File: src/rtl/lieat_exu_com_csrrf_pkg.sv
// Shared CSR definitions for the machine-mode CSR register file:
// address map, data/index widths, mstatus reset value and an implemented-index check.
package lieat_exu_com_csrrf_pkg;

    localparam int unsigned XLEN    = 32;
    localparam int unsigned CSR_IDX = 12;

    localparam logic [XLEN-1:0] MSTATUS_RV_DEF = 32'h0000_1800;

    typedef enum logic [CSR_IDX-1:0] {
        CSR_MSTATUS_ADDR   = 12'h300,
        CSR_MTVEC_ADDR     = 12'h305,
        CSR_MSCRATCH_ADDR  = 12'h340,
        CSR_MEPC_ADDR      = 12'h341,
        CSR_MCAUSE_ADDR    = 12'h342,
        CSR_MCYCLE_ADDR    = 12'hB00,
        CSR_MINSTRET_ADDR  = 12'hB02,
        CSR_MCYCLEH_ADDR   = 12'hB80,
        CSR_MINSTRETH_ADDR = 12'hB82,
        CSR_MVENDORID_ADDR = 12'hF11,
        CSR_MARCHID_ADDR   = 12'hF12
    } csr_addr_e;

    // Counter indices stay implemented even when the counters are configured out.
    function automatic logic csr_implemented(input logic [CSR_IDX-1:0] idx);
        case (idx)
            CSR_MSTATUS_ADDR, CSR_MTVEC_ADDR, CSR_MSCRATCH_ADDR, CSR_MEPC_ADDR,
            CSR_MCAUSE_ADDR, CSR_MCYCLE_ADDR, CSR_MINSTRET_ADDR, CSR_MCYCLEH_ADDR,
            CSR_MINSTRETH_ADDR, CSR_MVENDORID_ADDR, CSR_MARCHID_ADDR: return 1'b1;
            default: return 1'b0;
        endcase
    endfunction

endpackage

File: src/rtl/lieat_exu_com_csrcnt.sv
// 64-bit CSR counter with per-half write enables; a write in a cycle suppresses the increment.
// ENABLE_P=0 removes all flops and ties the count to zero.
module lieat_exu_com_csrcnt #(
    parameter bit ENABLE_P = 1'b1
) (
    input  logic        clk,
    input  logic        rst_n,
    input  logic        inc_i,
    input  logic        wr_lo_i,
    input  logic        wr_hi_i,
    input  logic [31:0] wdata_lo_i,
    input  logic [31:0] wdata_hi_i,
    output logic [63:0] cnt_o
);

    if (ENABLE_P) begin : g_cnt
        logic [63:0] cnt_q, cnt_d;

        always_comb begin
            cnt_d = cnt_q;
            if (wr_lo_i || wr_hi_i) begin
                if (wr_lo_i) cnt_d[31:0]  = wdata_lo_i;
                if (wr_hi_i) cnt_d[63:32] = wdata_hi_i;
            end else if (inc_i) begin
                cnt_d = cnt_q + 64'd1;
            end
        end

        always_ff @(posedge clk or negedge rst_n) begin
            if (!rst_n) cnt_q <= '0;
            else        cnt_q <= cnt_d;
        end

        assign cnt_o = cnt_q;
    end else begin : g_off
        logic unused_in;
        assign unused_in = ^{clk, rst_n, inc_i, wr_lo_i, wr_hi_i, wdata_lo_i, wdata_hi_i};
        assign cnt_o     = '0;
    end

endmodule

File: src/rtl/lieat_exu_com_csrrf.sv
// Machine-mode CSR register file: combinational read-before-write, two write ports
// (secondary wins on collision). Counters are built only with LIEAT_CSR_COUNTERS_EN defined.
module lieat_exu_com_csrrf
    import lieat_exu_com_csrrf_pkg::*;
#(
    parameter int unsigned       XLEN_P     = XLEN,
    parameter int unsigned       IDX_P      = CSR_IDX,
    parameter logic [XLEN_P-1:0] MSTATUS_RV = MSTATUS_RV_DEF
) (
    input  logic              clk,
    input  logic              rst_n,
    input  logic              csr_ena,
    input  logic              csr_write,
    input  logic              csr_read,
    input  logic [IDX_P-1:0]  csr_idx,
    input  logic [XLEN_P-1:0] csr_wdata,
    input  logic [IDX_P-1:0]  csr_idx2,
    input  logic [XLEN_P-1:0] csr_wdata2,
    output logic [XLEN_P-1:0] csr_rdata,
    output logic              csr_illegal,
    input  logic              instret_inc,
    output logic [XLEN_P-1:0] mtvec_o,
    output logic [XLEN_P-1:0] mepc_o
);

`ifdef LIEAT_CSR_COUNTERS_EN
    localparam bit CNT_EN = 1'b1;
`else
    localparam bit CNT_EN = 1'b0;
`endif

    logic [XLEN_P-1:0] mstatus_q, mstatus_d, mtvec_q, mtvec_d, mscratch_q, mscratch_d;
    logic [XLEN_P-1:0] mepc_q, mepc_d, mcause_q, mcause_d;
    logic [XLEN_P-1:0] cyc_dlo, cyc_dhi, ins_dlo, ins_dhi;
    logic              cyc_wlo, cyc_whi, ins_wlo, ins_whi;
    logic [63:0]       mcycle, minstret;
    logic [XLEN_P-1:0] rd_val;

    logic [1:0]        we_a;
    logic [IDX_P-1:0]  idx_a [2];
    logic [XLEN_P-1:0] wd_a  [2];

    assign we_a[0]  = csr_ena && csr_write;
    assign we_a[1]  = csr_ena && (csr_idx2 != '0);
    assign idx_a[0] = csr_idx;
    assign idx_a[1] = csr_idx2;
    assign wd_a[0]  = csr_wdata;
    assign wd_a[1]  = csr_wdata2;

    // Port 1 is decoded after port 0, so the secondary write wins on an index collision.
    always_comb begin
        mstatus_d  = mstatus_q;
        mtvec_d    = mtvec_q;
        mscratch_d = mscratch_q;
        mepc_d     = mepc_q;
        mcause_d   = mcause_q;
        cyc_wlo = 1'b0; cyc_whi = 1'b0; ins_wlo = 1'b0; ins_whi = 1'b0;
        cyc_dlo = '0;   cyc_dhi = '0;   ins_dlo = '0;   ins_dhi = '0;
        for (int unsigned p = 0; p < 2; p++) begin
            if (we_a[p]) begin
                case (idx_a[p])
                    CSR_MSTATUS_ADDR:   mstatus_d  = wd_a[p];
                    CSR_MTVEC_ADDR:     mtvec_d    = {wd_a[p][XLEN_P-1:2], 2'b00};
                    CSR_MSCRATCH_ADDR:  mscratch_d = wd_a[p];
                    CSR_MEPC_ADDR:      mepc_d     = {wd_a[p][XLEN_P-1:2], 2'b00};
                    CSR_MCAUSE_ADDR:    mcause_d   = wd_a[p];
                    CSR_MCYCLE_ADDR:    begin cyc_wlo = 1'b1; cyc_dlo = wd_a[p]; end
                    CSR_MCYCLEH_ADDR:   begin cyc_whi = 1'b1; cyc_dhi = wd_a[p]; end
                    CSR_MINSTRET_ADDR:  begin ins_wlo = 1'b1; ins_dlo = wd_a[p]; end
                    CSR_MINSTRETH_ADDR: begin ins_whi = 1'b1; ins_dhi = wd_a[p]; end
                    default: ;
                endcase
            end
        end
    end

    always_ff @(posedge clk or negedge rst_n) begin
        if (!rst_n) begin
            mstatus_q  <= MSTATUS_RV;
            mtvec_q    <= '0;
            mscratch_q <= '0;
            mepc_q     <= '0;
            mcause_q   <= '0;
        end else begin
            mstatus_q  <= mstatus_d;
            mtvec_q    <= mtvec_d;
            mscratch_q <= mscratch_d;
            mepc_q     <= mepc_d;
            mcause_q   <= mcause_d;
        end
    end

    lieat_exu_com_csrcnt #(.ENABLE_P(CNT_EN)) u_mcycle (
        .clk(clk), .rst_n(rst_n), .inc_i(1'b1),
        .wr_lo_i(cyc_wlo), .wr_hi_i(cyc_whi),
        .wdata_lo_i(cyc_dlo), .wdata_hi_i(cyc_dhi), .cnt_o(mcycle)
    );

    lieat_exu_com_csrcnt #(.ENABLE_P(CNT_EN)) u_minstret (
        .clk(clk), .rst_n(rst_n), .inc_i(instret_inc),
        .wr_lo_i(ins_wlo), .wr_hi_i(ins_whi),
        .wdata_lo_i(ins_dlo), .wdata_hi_i(ins_dhi), .cnt_o(minstret)
    );

    always_comb begin
        rd_val = '0;
        case (csr_idx)
            CSR_MSTATUS_ADDR:   rd_val = mstatus_q;
            CSR_MTVEC_ADDR:     rd_val = mtvec_q;
            CSR_MSCRATCH_ADDR:  rd_val = mscratch_q;
            CSR_MEPC_ADDR:      rd_val = mepc_q;
            CSR_MCAUSE_ADDR:    rd_val = mcause_q;
            CSR_MCYCLE_ADDR:    rd_val = mcycle[31:0];
            CSR_MCYCLEH_ADDR:   rd_val = mcycle[63:32];
            CSR_MINSTRET_ADDR:  rd_val = minstret[31:0];
            CSR_MINSTRETH_ADDR: rd_val = minstret[63:32];
            default:            rd_val = '0;
        endcase
    end

    assign csr_rdata   = (csr_ena && csr_read) ? rd_val : '0;
    assign csr_illegal = csr_ena && !csr_implemented(csr_idx);
    assign mtvec_o     = mtvec_q;
    assign mepc_o      = mepc_q;

endmodule

File: config.mk
export PLATFORM = ihp-sg13g2
export DESIGN_NAME = lieat_exu_com_csrrf
export DESIGN_NICKNAME = d
export VERILOG_FILES = /design/src/rtl/lieat_exu_com_csrrf_pkg.sv /design/src/rtl/lieat_exu_com_csrcnt.sv /design/src/rtl/lieat_exu_com_csrrf.sv
export SDC_FILE = /design/constraint.sdc
export NUM_CORES = 1
export LEC_CHECK = 0
export ABC_AREA = 1
export BUFFER_PORTS_ARGS = -buffer_cell sg13g2_buf_1
export CORE_MARGIN = 20
export CORE_UTILIZATION = 38
export CTS_BUF_LIST = sg13g2_buf_2 sg13g2_buf_4 sg13g2_buf_8
export CTS_CLUSTER_SIZE = 4
export DETAILED_ROUTE_END_ITERATION = 10
export GPL_TIMING_DRIVEN = 1
export RECOVER_POWER = 50
export SLEW_MARGIN = 20
export SYNTH_ARGS = -nofsm -noshare
export SYNTH_HDL_FRONTEND = slang
export SYNTH_SLANG_ARGS = --single-unit
File: constraint.sdc
create_clock -name clk -period 2.6 [get_ports clk]
set_input_delay 0.13 -clock clk [delete_from_list [all_inputs] [get_ports clk]]
set_output_delay 0.13 -clock clk [all_outputs]
set_load 0.02 [all_outputs]
**After elaboration in Yosys (flattened, before gate mapping)**

Index checks and enable logic that the tools add are counted.

- Bits in registers: 160
- Input bits: 94
- Output and inout bits: 97

- Equal/unequal tests: 16
- Mux-type cells: 23
- Reduce and logical (&&, ||, !) cells: 7

Operators with widths:

| kind | count |
|---|---|
| two-way mux 32 bit | 21 |
| case mux 32 bit (5 select lines) | 1 |
| == test 12 x 10 -> 1 bit (second input constant) | 10 |
| == test 12 bit (second input constant) | 6 |
| nonzero test 12 bit | 1 |
| OR reduction 11 bit | 1 |
| logical AND 1 bit | 4 |
| logical NOT 1 bit | 1 |
| two-way mux 1 bit | 1 |

**Longest topological paths before layout**

Gate-level depths: netlist of the first run.

- Depth after elaboration: 5
- Depth in mapped cells: 12

**Cells and area by module**

From an unflattened synthesis of the first run, not the netlist that was laid out.

- Cell total of the unflattened synthesis: 2490
- Area, all modules: 27653.3 um^2

By module, submodules not included:

| module | instances | cells an instance | area each (um^2) |
|---|---|---|---|
| lieat_exu_com_csrrf | 1 | 2360 | 26709.8 |
| lieat_exu_com_csrcnt | 2 | 65 | 471.7 |

**Worst setup path after synthesis of the first run**

Ideal clock, no wire load.

- Kind: input to output
- From: input csr_idx[3]
- To: output csr_rdata[12]
- Data arrival time: 1047 ps
- Data required time: 2470 ps
- Slack: 1423 ps
- Stages: 9
- Buffers on the path: 2
- Path through: inv_1 -> nand3b_1 -> nor2_1 -> buf_4 -> inv_1 -> nor2_2 -> buf_2 -> a21oi_1 -> a21oi_1

- Longest elaborated chain between the ends: 3
- Elaborated cells between the ends (all ways): 7
- Classes of those cells: 5 x eq/ne; 2 x mux

Ends and longest elaborated chain:

| what | line | source |
|---|---|---|
| start: declaration | lieat_exu_com_csrrf.sv:15 | `input logic [IDX_P-1:0] csr_idx,` |
| == test 12 x 10 -> 1 bit | lieat_exu_com_csrrf.sv:107 | `case (csr_idx)` |
| case mux 32 bit (5 select lines) (*) | lieat_exu_com_csrrf.sv:107 |  |
| two-way mux 32 bit (*) | lieat_exu_com_csrrf.sv:121 | `assign csr_rdata = (csr_ena && csr_read) ? rd_val : '0;` |
| end: declaration | lieat_exu_com_csrrf.sv:19 | `output logic [XLEN_P-1:0] csr_rdata,` |

Every way passes the cells marked *; elsewhere a longest branch is shown, timed or not.

**Worst setup path in the final report of the first run**

- From: input csr_idx[5]
- To: output csr_rdata[18]

Same word-level chain as after synthesis.

==> results of run 1 <==
[worst min-delay path by stage]
stage          cells after the start      startpoint  slack (ns)       endpoint
6_report                           4  csr_wdata2[11]        0.08  mstatus_q[11]
2_1_floorplan                      0           rst_n        0.23    mcause_q[0]
5_1_grt                            4  csr_wdata2[11]        0.06  mstatus_q[11]
3_5_place_dp                       2   mstatus_q[30]        0.29  mstatus_q[30]
3_3_place_gp                       2    mstatus_q[0]        0.29   mstatus_q[0]
4_1_cts                            4  csr_wdata2[11]        0.03  mstatus_q[11]
[worst max-delay path, cell delays in order]
cell	delay, ns
buf_1	0.08
nor2_2	0.09
nand2_1	0.07
nor3_1	0.36
nand2_1	0.52
o21ai_1	0.26
nor2_1	0.10
nor2_1	0.07
buf_1	0.13
[power by group]
group	total [mW]	switching, mW	internal (mW)
logic	0.240	0.180	0.0603
registers	3.37	0.00876	3.36
clock network	2.17	0.791	1.38
total	5.78	0.980	4.80
[layer usage]
metal	wire, um	track usage (%)	vias up
Metal5	47	0	-
Metal4	2580	0.3547	7
Metal3	28280	17.94	378
Metal2	27510	23.75	5514
Metal1	-	-	6238
[cell type report]
class / instances / area share, %
Multi-Input combinational cell: 1292 / 45.85
Sequential cell: 160 / 33.91
Inverter: 80 / 1.899
Timing Repair Buffer: 421 / 13.34
Clock buffer: 49 / 5.000
[cell families (layout without fill, tap and decap cells)]
kind of cell,count (synthesis),count (layout),share of synthesized area (%)
AND/OR/NAND/NOR,1260,1260,50.94
buffers and inverters,226,550,8.902
flip-flops,160,160,38.73
AO/OA/AOI/OAI,32,32,1.434
[flip-flops by register name, indices dropped and copies added, names as in the netlist]
name        flops
mtvec_o        32
mcause_q       32
mepc_o         32
mstatus_q      32
mscratch_q     32
[stage by stage]
step | setup WS [ns] | power [mW] | hold WS (ns) | util, %
finish | 0.6505 | 5.778 | 0.07616 | 44.24
global route | 0.3853 | 5.911 | 0.05519 | 44.24
CTS | 0.6200 | 5.781 | 0.03227 | 44.24
detailed placement | 0.5311 | 3.634 | 0.2905 | 42.03
global placement | 0.5859 | 3.631 | 0.2863 | 42.03
floorplan | 1.423 | 3.487 | 0.2270 | -
[cell usage in the layout, fill, tap and decap left out, types with 8 or more instances in the layout]
cell type,n
nor3_1,115
buf_1,411
a21oi_1,25
buf_8,49
nand4_1,61
nand2_1,454
buf_2,8
nor2_2,9
nor2b_1,50
nor2_1,247
inv_1,78
nand3_1,308
dfrbpq_1,160
==> reports/qor.yml, run 1 <==
status: "finished, violations left"
violations: "fanout limit"
hold_viol: 0
antenna_found_initial: 0
synthFlopType: "dfrbpq_1"
cp-endpoint: "csr_rdata[18]"
finClkSkew_ns: 0
yosys.cell_types.count: 22
clkTransAtPathRegs_ns: 0.03
postCtsSetupRepairBufs: 0
gp_congestion: 0.5313
fin_crit_ns: 1.949
drv_fanout: 1
h-tree-depth: 5
synth_top_area_share_pct: 38.73
die_area_um2: 73320
syn_area_um2: 20240
die_x_um: 270.8
dpl.cell_count: 1953
die_y_um: 270.8
n_antenna_cell: 0
startpoint_type: "input port"
rr_startpoint: "mcause_q[16]"
r2r_cells: 2
crit_path_end_kind: "output port"
synthToLayoutAreaGrowth_pct: 14.22
peakVddDrop_mv: 5.917
cts_tree: "built"
ios: 191
drt_iter0_markers: 633
grt_setup_unrepaired: "false"
grt_start_max_net_pins: 17
layout.cells.non_filler: 2002
worst-path-max-fanout: 8
taps: 0
yosys_warnings: 1
cts_made_buffers: 49
layout.nets: 2098
drive_gt1_share_pct: 3.846
core_area_um2: 52250
postRouteAntennaNets: 0
wl_per_cell_um: 29.18
crit_arrival_ns: 1.82
ys_ff_latch: 160
cts_root_buf: "buf_8"
place.port_buffers: 189
cts.path.max_buffers: 3
worstHoldPathType: "in -> reg"
synth_most_common_cell: "nand2_1"
worstPathRequired_ns: 2.47
viasPerCell: 6.062
grt_util_all_layers_pct: 10.36
dr.pass1.iters: 5
fin_crit_sh_pct: 74.98
reg2reg_slack_ns: 2.11
fin_area_um2: 23120
clock_latency_ns: 0.30
multi_input_comb_area_um2: 10600
rows: 60
maxCapViolCount: 0
tightest_slew_ns: 0.4645
yosys.area.top_type: "dfrbpq_1"
grt_remaining_overflow: 0
hold_buffers: 0
final-seq-area_um2: 7838
grt_pass1_vias: 12190
vias: 12140
cts.sinks: 160
ys_seq_area_share_pct: 38.73
syn_area_per_cell_um2: 12.06
grt_pass1_wl_um: 87390
cts_resized: 0
fmax_ghz: 0.5130
placed_cell_area_um2: 21960
netlist_top_cells_count: "nand2_1, nand3_1, nor2_1"
nFillCells: 3379
syn-num-nets: 1772
power_density_nw_per_um2: 250.0
drt_wl_total_um: 58420
finalSetupTns_ns: 0
crit_type: "in -> out"
finalMaxSlewViolations: 0
syn_inst: 1678
crit_start: "csr_idx[5]"
initial_core_util_pct: 38.73
maxSlewHeadroom_pct: 81.47
setup_violations: 0
yosys-top-cells-area: "dfrbpq_1, nand2_1, nand3_1, nor2_1, nor3_1"
drc: 0
cellLeakagePower_nw: 1885
dp_hpwl_um: 47220
r2r-end: "mcause_q[16]"
(Power assumes the default switching activity.)
==> inputs of run 2 (changes only) <==
--- a/config.mk
+++ b/config.mk
@@ -5,7 +5,7 @@
 export SDC_FILE = /design/constraint.sdc
 export NUM_CORES = 1
 export LEC_CHECK = 0
-export ABC_AREA = 1
+export ABC_AREA = 0
 export BUFFER_PORTS_ARGS = -buffer_cell sg13g2_buf_1
 export CORE_MARGIN = 20
 export CORE_UTILIZATION = 38
==> constraint.sdc (replaced) <==
create_clock -name clk -period 1.7 [get_ports clk]
set_input_delay 0.085 -clock clk [delete_from_list [all_inputs] [get_ports clk]]
set_output_delay 0.085 -clock clk [all_outputs]
set_load 0.02 [all_outputs]
==> reports/qor.yml, run 2 <==
yosys-top-cells-area: "dfrbpq_1, mux2_1, a21oi_2, nand4_1, nor2b_1"  # was dfrbpq_1, nand2_1, nand3_1, nor2_1, nor3_1
crit_path_end_kind: "output port"  # unchanged
synthFlopType: "dfrbpq_1"  # unchanged
ys_seq_area_share_pct: 43.71  # was 38.73%
cts.sinks: 160  # unchanged
grt_util_all_layers_pct: 9.416  # was 10.36%
grt_remaining_overflow: 0  # unchanged
slowest_stage: "nor4_2"  # was nand2_1
critPathBufInv: 5  # was 2
min_from: "csr_wdata2[7]"  # was csr_wdata2[11]
drc: 0  # unchanged
yosys.area.top_type: "dfrbpq_1"  # unchanged
nFillCells: 2694  # was 3379
ys_ff_latch: 160  # unchanged
drv_fanout: 1  # unchanged
hold_end: "mscratch_q[7]"  # was mstatus_q[11]
finalSetupTns_ns: 0  # unchanged
finalMaxSlewViolations: 0  # unchanged
place.port_buffers: 189  # unchanged
n_antenna_cell: 0  # unchanged
fin_crit_ns: 1.579
initial_core_util_pct: 39.05  # was 38.73%
cellLeakagePower_nw: 1675  # was 1885 nW
grt_start_max_net_pins: 17  # unchanged
synth_most_common_cell: "mux2_1"  # was nand2_1
layout.nets: 1369  # was 2098
fin_crit_sh_pct: 92.85
cts_made_buffers: 49  # unchanged
tightest_slew_ns: 0.3424  # was 0.4645 ns
timing.final.ws_setup_ns: 0.1215  # was 0.6505 ns
core_area_um2: 45930  # was 52250 um2
cts_tree: "built"  # unchanged
crit_type: "in -> out"  # unchanged
crit_family: "simple AND/OR/NAND/NOR gates"  # unchanged
syn_area_per_cell_um2: 18.74  # was 12.06 um2
hold_viol: 0  # unchanged
hold_ws_ns: 0.02603  # was 0.07616 ns
dp_hpwl_um: 37290  # was 47220 um
startpoint_type: "input port"  # unchanged
clkTransAtPathRegs_ns: 0.03  # about the same
power_density_nw_per_um2: 414.7  # was 250.0 nW/um2
clock_latency_ns: 0.30  # about the same
syn_area_um2: 17930  # was 20240 um2
syn_inst: 957  # was 1678
max_stage_delay_ns: 0.22  # was 0.52 ns
worstHoldPathType: "in -> reg"  # unchanged
peakVddDrop_mv: 5.571  # was 5.917 mV
violations: "fanout limit"  # unchanged
crit_chain: "buf_1, nand3b_1, nor4_2, buf_2, buf_1, buf_1, nand4_1, a21oi_1, nand2b_1, buf_1"  # was buf_1, nor2_2, nand2_1, nor3_1, nand2_1, o21ai_1, nor2_1, nor2_1, buf_1
die_x_um: 257.2  # was 270.8 um
drive_gt1_share_pct: 19.48  # was 3.846%
grt_pass1_vias: 8761  # was 12190
final_common_cell: "buf_1"  # was nand2_1
layout_common_cells: "buf_1, mux2_1, dfrbpq_1, a21oi_2, nor2_1"  # was nand2_1, buf_1, nand3_1, nor2_1, dfrbpq_1
worstPathRequired_ns: 1.62  # was 2.47 ns
die_area_um2: 66170  # was 73320 um2
finClkSkew_ns: 0  # unchanged
status: "finished, violations left"  # unchanged
r2r-end: "mtvec_o[10]"  # was mcause_q[16]
drt_iter0_markers: 400  # was 633
postRouteAntennaNets: 0  # unchanged
hold-path-cell-count: 3  # was 4
final-seq-area_um2: 7838  # unchanged
grt_pass1_wl_um: 69890  # was 87390 um
viasPerCell: 6.594  # was 6.062
antenna_found_initial: 0  # unchanged
syn-num-nets: 1051  # was 1772
multi_input_comb_area_um2: 9121  # was 10600 um2
cts.path.max_buffers: 3  # unchanged
h-tree-depth: 5  # unchanged
wl_per_cell_um: 37.43  # was 29.18 um
rr_startpoint: "mtvec_o[10]"  # was mcause_q[16]
ios: 191  # unchanged
yosys_warnings: 1  # unchanged
rows: 56  # was 60
gp_congestion: 0.5330  # was 0.5313
setup_violations: 0  # unchanged
crit_arrival_ns: 1.49  # was 1.82 ns
maxSlewHeadroom_pct: 86.35  # was 81.47%
dr.pass1.iters: 4  # was 5
yosys.cell_types.count: 29  # was 22
reg2reg_slack_ns: 1.10  # was 2.11 ns
placed_cell_area_um2: 20030  # was 21960 um2
r2r_cells: 2  # unchanged
die_y_um: 257.2  # was 270.8 um
netlist_top_cells_count: "mux2_1, dfrbpq_1, a21oi_2"  # was nand2_1, nand3_1, nor2_1
fmax_ghz: 0.6335
synth_top_area_share_pct: 43.71  # was 38.73%
synthToLayoutAreaGrowth_pct: 18.37  # was 14.22%
grt_setup_unrepaired: "false"  # unchanged
worst-path-max-fanout: 8  # unchanged
maxCapViolCount: 0  # unchanged
vias: 8394  # was 12140
cts_root_buf: "buf_8"  # unchanged
fin_area_um2: 21230  # was 23120 um2
taps: 0  # unchanged
cpMostUsedCell: "buf_1"
drt_wl_total_um: 47650  # was 58420 um
dp_worst_setup_slack_ns: 0.1072  # was 0.5311 ns
run 2: cell types whose count changed in the layout (fill, tap and decap cells not counted), sizes merged, moves of 110 or more:
cell / change
a21oi: +131
mux2: +213
nand2: -444
nand3: -306
nor2: -185
nor3: -110
run 2: final cells by class:
| cell class | instances | share of cell area (%) |
|---|---|---|
| inverter | 9 | 0.2308 |
| multi-input combinational | 699 | 42.97 |
| sequential | 160 | 36.92 |
| timing repair buffer | 356 | 14.44 |
| clock buffer | 49 | 5.444 |
run 2: worst reg2reg max path, delay by kind of cell, from the launching register on:
family  cells  stage delay [ns]
DFF         1             0.23
muxes       2             0.25
run 2: timing repair:
item / 4_1_cts / 5_1_grt
gates resized for setup: 0 / 1
setup endpoints to repair: 0 / 10
hold endpoints to repair: 4 / 0
hold buffers: 2 / 0
setup buffers: 0 / 1
run 2: layer usage:
metal / track usage [%] / vias to the layer above / wire length (um)
Metal1: - / 4234 / -
Metal2: 22.19 / 3958 / 24030
Metal3: 15.66 / 202 / 22010
Metal4: 0.5208 / 0 / 1610
Metal5: 0 / - / 0
run 2: power breakdown:
group          switching (mW)  internal, mW
Combinational           0.248         0.116
Clock                    1.18          2.11
Sequential             0.0117          5.14
run 2: logic make-up (layout without fill, tap and decap cells):
kind of cell           Yosys count  count (layout)  share of synthesized area, %
AO/OA/AOI/OAI                  207             207                         14.55
buffers and inverters           98             414                         5.494
flip-flops                     160             160                         43.71
multiplexers                   213             213                         21.55
AND/OR/NAND/NOR                279             279                         14.69
run 2: metrics by stage:
step           cells  power [mW]  utilization [%]
3_5_place_dp    1221       5.551            43.61
3_3_place_gp    1221       5.545            43.61
2_1_floorplan    957       5.313                -
5_1_grt         1273       9.000            46.22
6_report        1273       8.803            46.22
4_1_cts         1272       8.808            46.20
run 2: worst max path at each step:
| stage | depth (start not counted) | from | to |
|---|---|---|---|
| final | 10 | csr_idx[5] | csr_rdata[22] |
| after CTS | 9 | csr_idx[5] | csr_rdata[19] |
| after global placement | 8 | csr_idx[5] | mcause_q[7] |
| after floorplan | 9 | csr_idx[2] | mscratch_q[0] |
| after global routing | 10 | csr_idx[5] | csr_rdata[16] |
| after detailed placement | 8 | csr_idx[5] | mcause_q[6] |
==> inputs of run 3 (changes only) <==
--- a/config.mk
+++ b/config.mk
@@ -13,6 +13,7 @@
 export CTS_CLUSTER_SIZE = 4
 export DETAILED_ROUTE_END_ITERATION = 10
 export GPL_TIMING_DRIVEN = 1
+export MAX_ROUTING_LAYER = Metal4
 export RECOVER_POWER = 50
 export SLEW_MARGIN = 20
 export SYNTH_ARGS = -nofsm -noshare
==> reports/qor.yml, run 3 (synthesis results as in run 2) <==
status: "finished, violations left"  # unchanged
violations: "fanout limit"  # unchanged
grt_setup_unrepaired: "false"  # unchanged
clkTransAtPathRegs_ns: 0.03  # about the same
worstPathRequired_ns: 1.62  # about the same
viasPerCell: 6.586  # was 6.594
layout.cells.non_filler: 1274  # was 1273
worst-path-max-fanout: 8  # unchanged
grt_remaining_overflow: 0  # unchanged
crit_type: "in -> out"  # unchanged
cts_root_buf: "buf_8"  # unchanged
place.port_buffers: 189  # unchanged
drt_wl_total_um: 47590  # was 47650 um
min_from: "csr_wdata2[7]"  # unchanged
antenna_found_initial: 0  # unchanged
crit_arrival_ns: 1.48  # was 1.49 ns
n_antenna_cell: 0  # unchanged
layout.nets: 1370  # was 1369
hold_end: "mscratch_q[7]"  # unchanged
drt_iter0_markers: 379  # was 400
startpoint_type: "input port"  # unchanged
dr.pass1.iters: 4  # unchanged
die_y_um: 257.2  # unchanged
grt_start_max_net_pins: 17  # unchanged
finClkSkew_ns: 0  # unchanged
clock_latency_ns: 0.30  # about the same
p_sw_mw: 1.439  # was 1.441 mW
die_area_um2: 66170  # unchanged
grt_util_all_layers_pct: 13.03  # was 9.416%
combPwrFrac_pct: 4.1  # about the same
final_common_cell: "buf_1"  # unchanged
cts.sinks: 160  # unchanged
crit_start: "csr_idx[5]"  # unchanged
die_x_um: 257.2  # unchanged
grt_pass1_wl_um: 70060  # was 69890 um
rr_startpoint: "mtvec_o[10]"  # unchanged
fin_crit_ns: 1.567  # was 1.579 ns
cts_tree: "built"  # unchanged
maxCapViolCount: 0  # unchanged
switching_share_pct: 16.35  # was 16.36%
drive_gt1_share_pct: 19.47  # was 19.48%
core_area_um2: 45930  # unchanged
setup_violations: 0  # unchanged
r2r-end: "mtvec_o[10]"  # unchanged
power_density_nw_per_um2: 414.5  # was 414.7 nW/um2
synthToLayoutAreaGrowth_pct: 18.41  # was 18.37%
cts_made_buffers: 49  # unchanged
hold_viol: 0  # unchanged
rows: 56  # unchanged
worstHoldPathType: "in -> reg"  # unchanged
crit_path_end_kind: "output port"  # unchanged
peakVddDrop_mv: 5.531  # was 5.571 mV
gp_congestion: 0.6642  # was 0.5330
max_stage_delay_ns: 0.23  # was 0.22 ns
crit_chain: "buf_1, nand3b_1, nor4_2, buf_2, buf_1, buf_1, nand4_1, a21oi_1, nand2b_1, buf_1"  # unchanged
drc: 0  # unchanged
hold-path-cell-count: 3  # unchanged
cts.path.max_buffers: 3  # unchanged
tightest_slew_ns: 0.3365  # was 0.3424 ns
reg2reg_slack_ns: 1.10  # about the same
r2r_cells: 2  # unchanged
finalSetupTns_ns: 0  # unchanged
cpMostUsedCell: "buf_1"  # unchanged
initial_core_util_pct: 39.05  # unchanged
fin_crit_sh_pct: 92.19  # was 92.85%
cellLeakagePower_nw: 1675  # about the same
slowest_stage: "nor4_2"  # unchanged
h-tree-depth: 5  # unchanged
maxSlewHeadroom_pct: 86.58  # was 86.35%
drv_fanout: 1  # unchanged
wl_per_cell_um: 37.35  # was 37.43 um
power_frac_seq_pct: 58.5  # about the same
dpl.cell_count: 1221  # unchanged
power.internal_mw: 7.360  # about the same
layout_common_cells: "buf_1, mux2_1, dfrbpq_1, a21oi_2, nor2_1"  # unchanged
fmax_ghz: 0.6380  # was 0.6335 GHz
grt_pass1_vias: 8800  # was 8761
dp_hpwl_um: 37290  # unchanged
finalMaxSlewViolations: 0  # unchanged
vias: 8390  # was 8394
ios: 191  # unchanged
nFillCells: 2691  # was 2694
p_clk_share_pct: 37.4  # about the same
postRouteAntennaNets: 0  # unchanged
taps: 0  # unchanged
run 3: cell types whose count changed in the layout (fill, tap and decap cells not counted):
cell | previous run | this run
buf_1 | 284 | 285
run 3: layout make-up:
cell class | count | area (um2) | share of cell area [%]
inverter | 9 | 48.99 | 0.2307
clock buffer | 49 | 1156 | 5.443
sequential | 160 | 7838 | 36.91
multi-input combinational | 699 | 9121 | 42.95
timing repair buffer | 357 | 3072 | 14.47
run 3: layer usage:
layer / wire length [um] / up-vias / GRT usage, %
Metal1: - / 4226 / -
Metal2: 23870 / 3937 / 22.17
Metal3: 21990 / 227 / 15.67
Metal4: 1730 / 0 / 0.5208
Metal5: 0 / - / -
run 3: repair_timing:
action / CTS / global route
setup buffers: 0 / 2
endpoints found under the setup margin: 0 / 10
hold endpoints to repair: 4 / 0
gates resized for setup: 0 / 1
hold buffers: 2 / 0
run 3: critical path: cells and delay by family:
kind,cells,cell delay [ns]
AND/OR/NAND/NOR,4,0.66
buffers and inverters,5,0.61
AO/OA/AOI/OAI,1,0.12
run 3: worst max path at each step:
| stage | to | slack, ns | cells after the start |
|---|---|---|---|
| 2_1_floorplan | mscratch_q[0] | 0.41 | 9 |
| 3_3_place_gp | mcause_q[7] | 0.10 | 8 |
| 3_5_place_dp | mcause_q[6] | 0.11 | 8 |
| 4_1_cts | csr_rdata[19] | 0.11 | 9 |
| 5_1_grt | csr_rdata[16] | 0.02 | 10 |
| 6_report | csr_rdata[21] | 0.13 | 10 |
run 3: stage by stage:
step                      hold WS [ns]  utilization, %  total power, mW  setup WS (ns)  instance area (um2)
final                          0.02754           46.24            8.801         0.1327                21240
after detailed placement        0.2889           43.61            5.551         0.1072                20030
after CTS                      0.01144           46.20            8.808         0.1130                21220
after global routing           0.01598           46.24            9.001        0.02089                21240
after global placement          0.2751           43.61            5.545         0.1049                20030
after floorplan                 0.1820               -            5.313         0.4099                17930
run 3: power groups by stage:
stage                     clock network, mW  logic (mW)  registers (mW)
after CTS                              3.30       0.364            5.15
after global routing                   3.46       0.397            5.15
after detailed placement                  0       0.360            5.19
after floorplan                           0       0.117            5.20
final                                  3.29       0.364            5.15
after global placement                    0       0.355            5.19
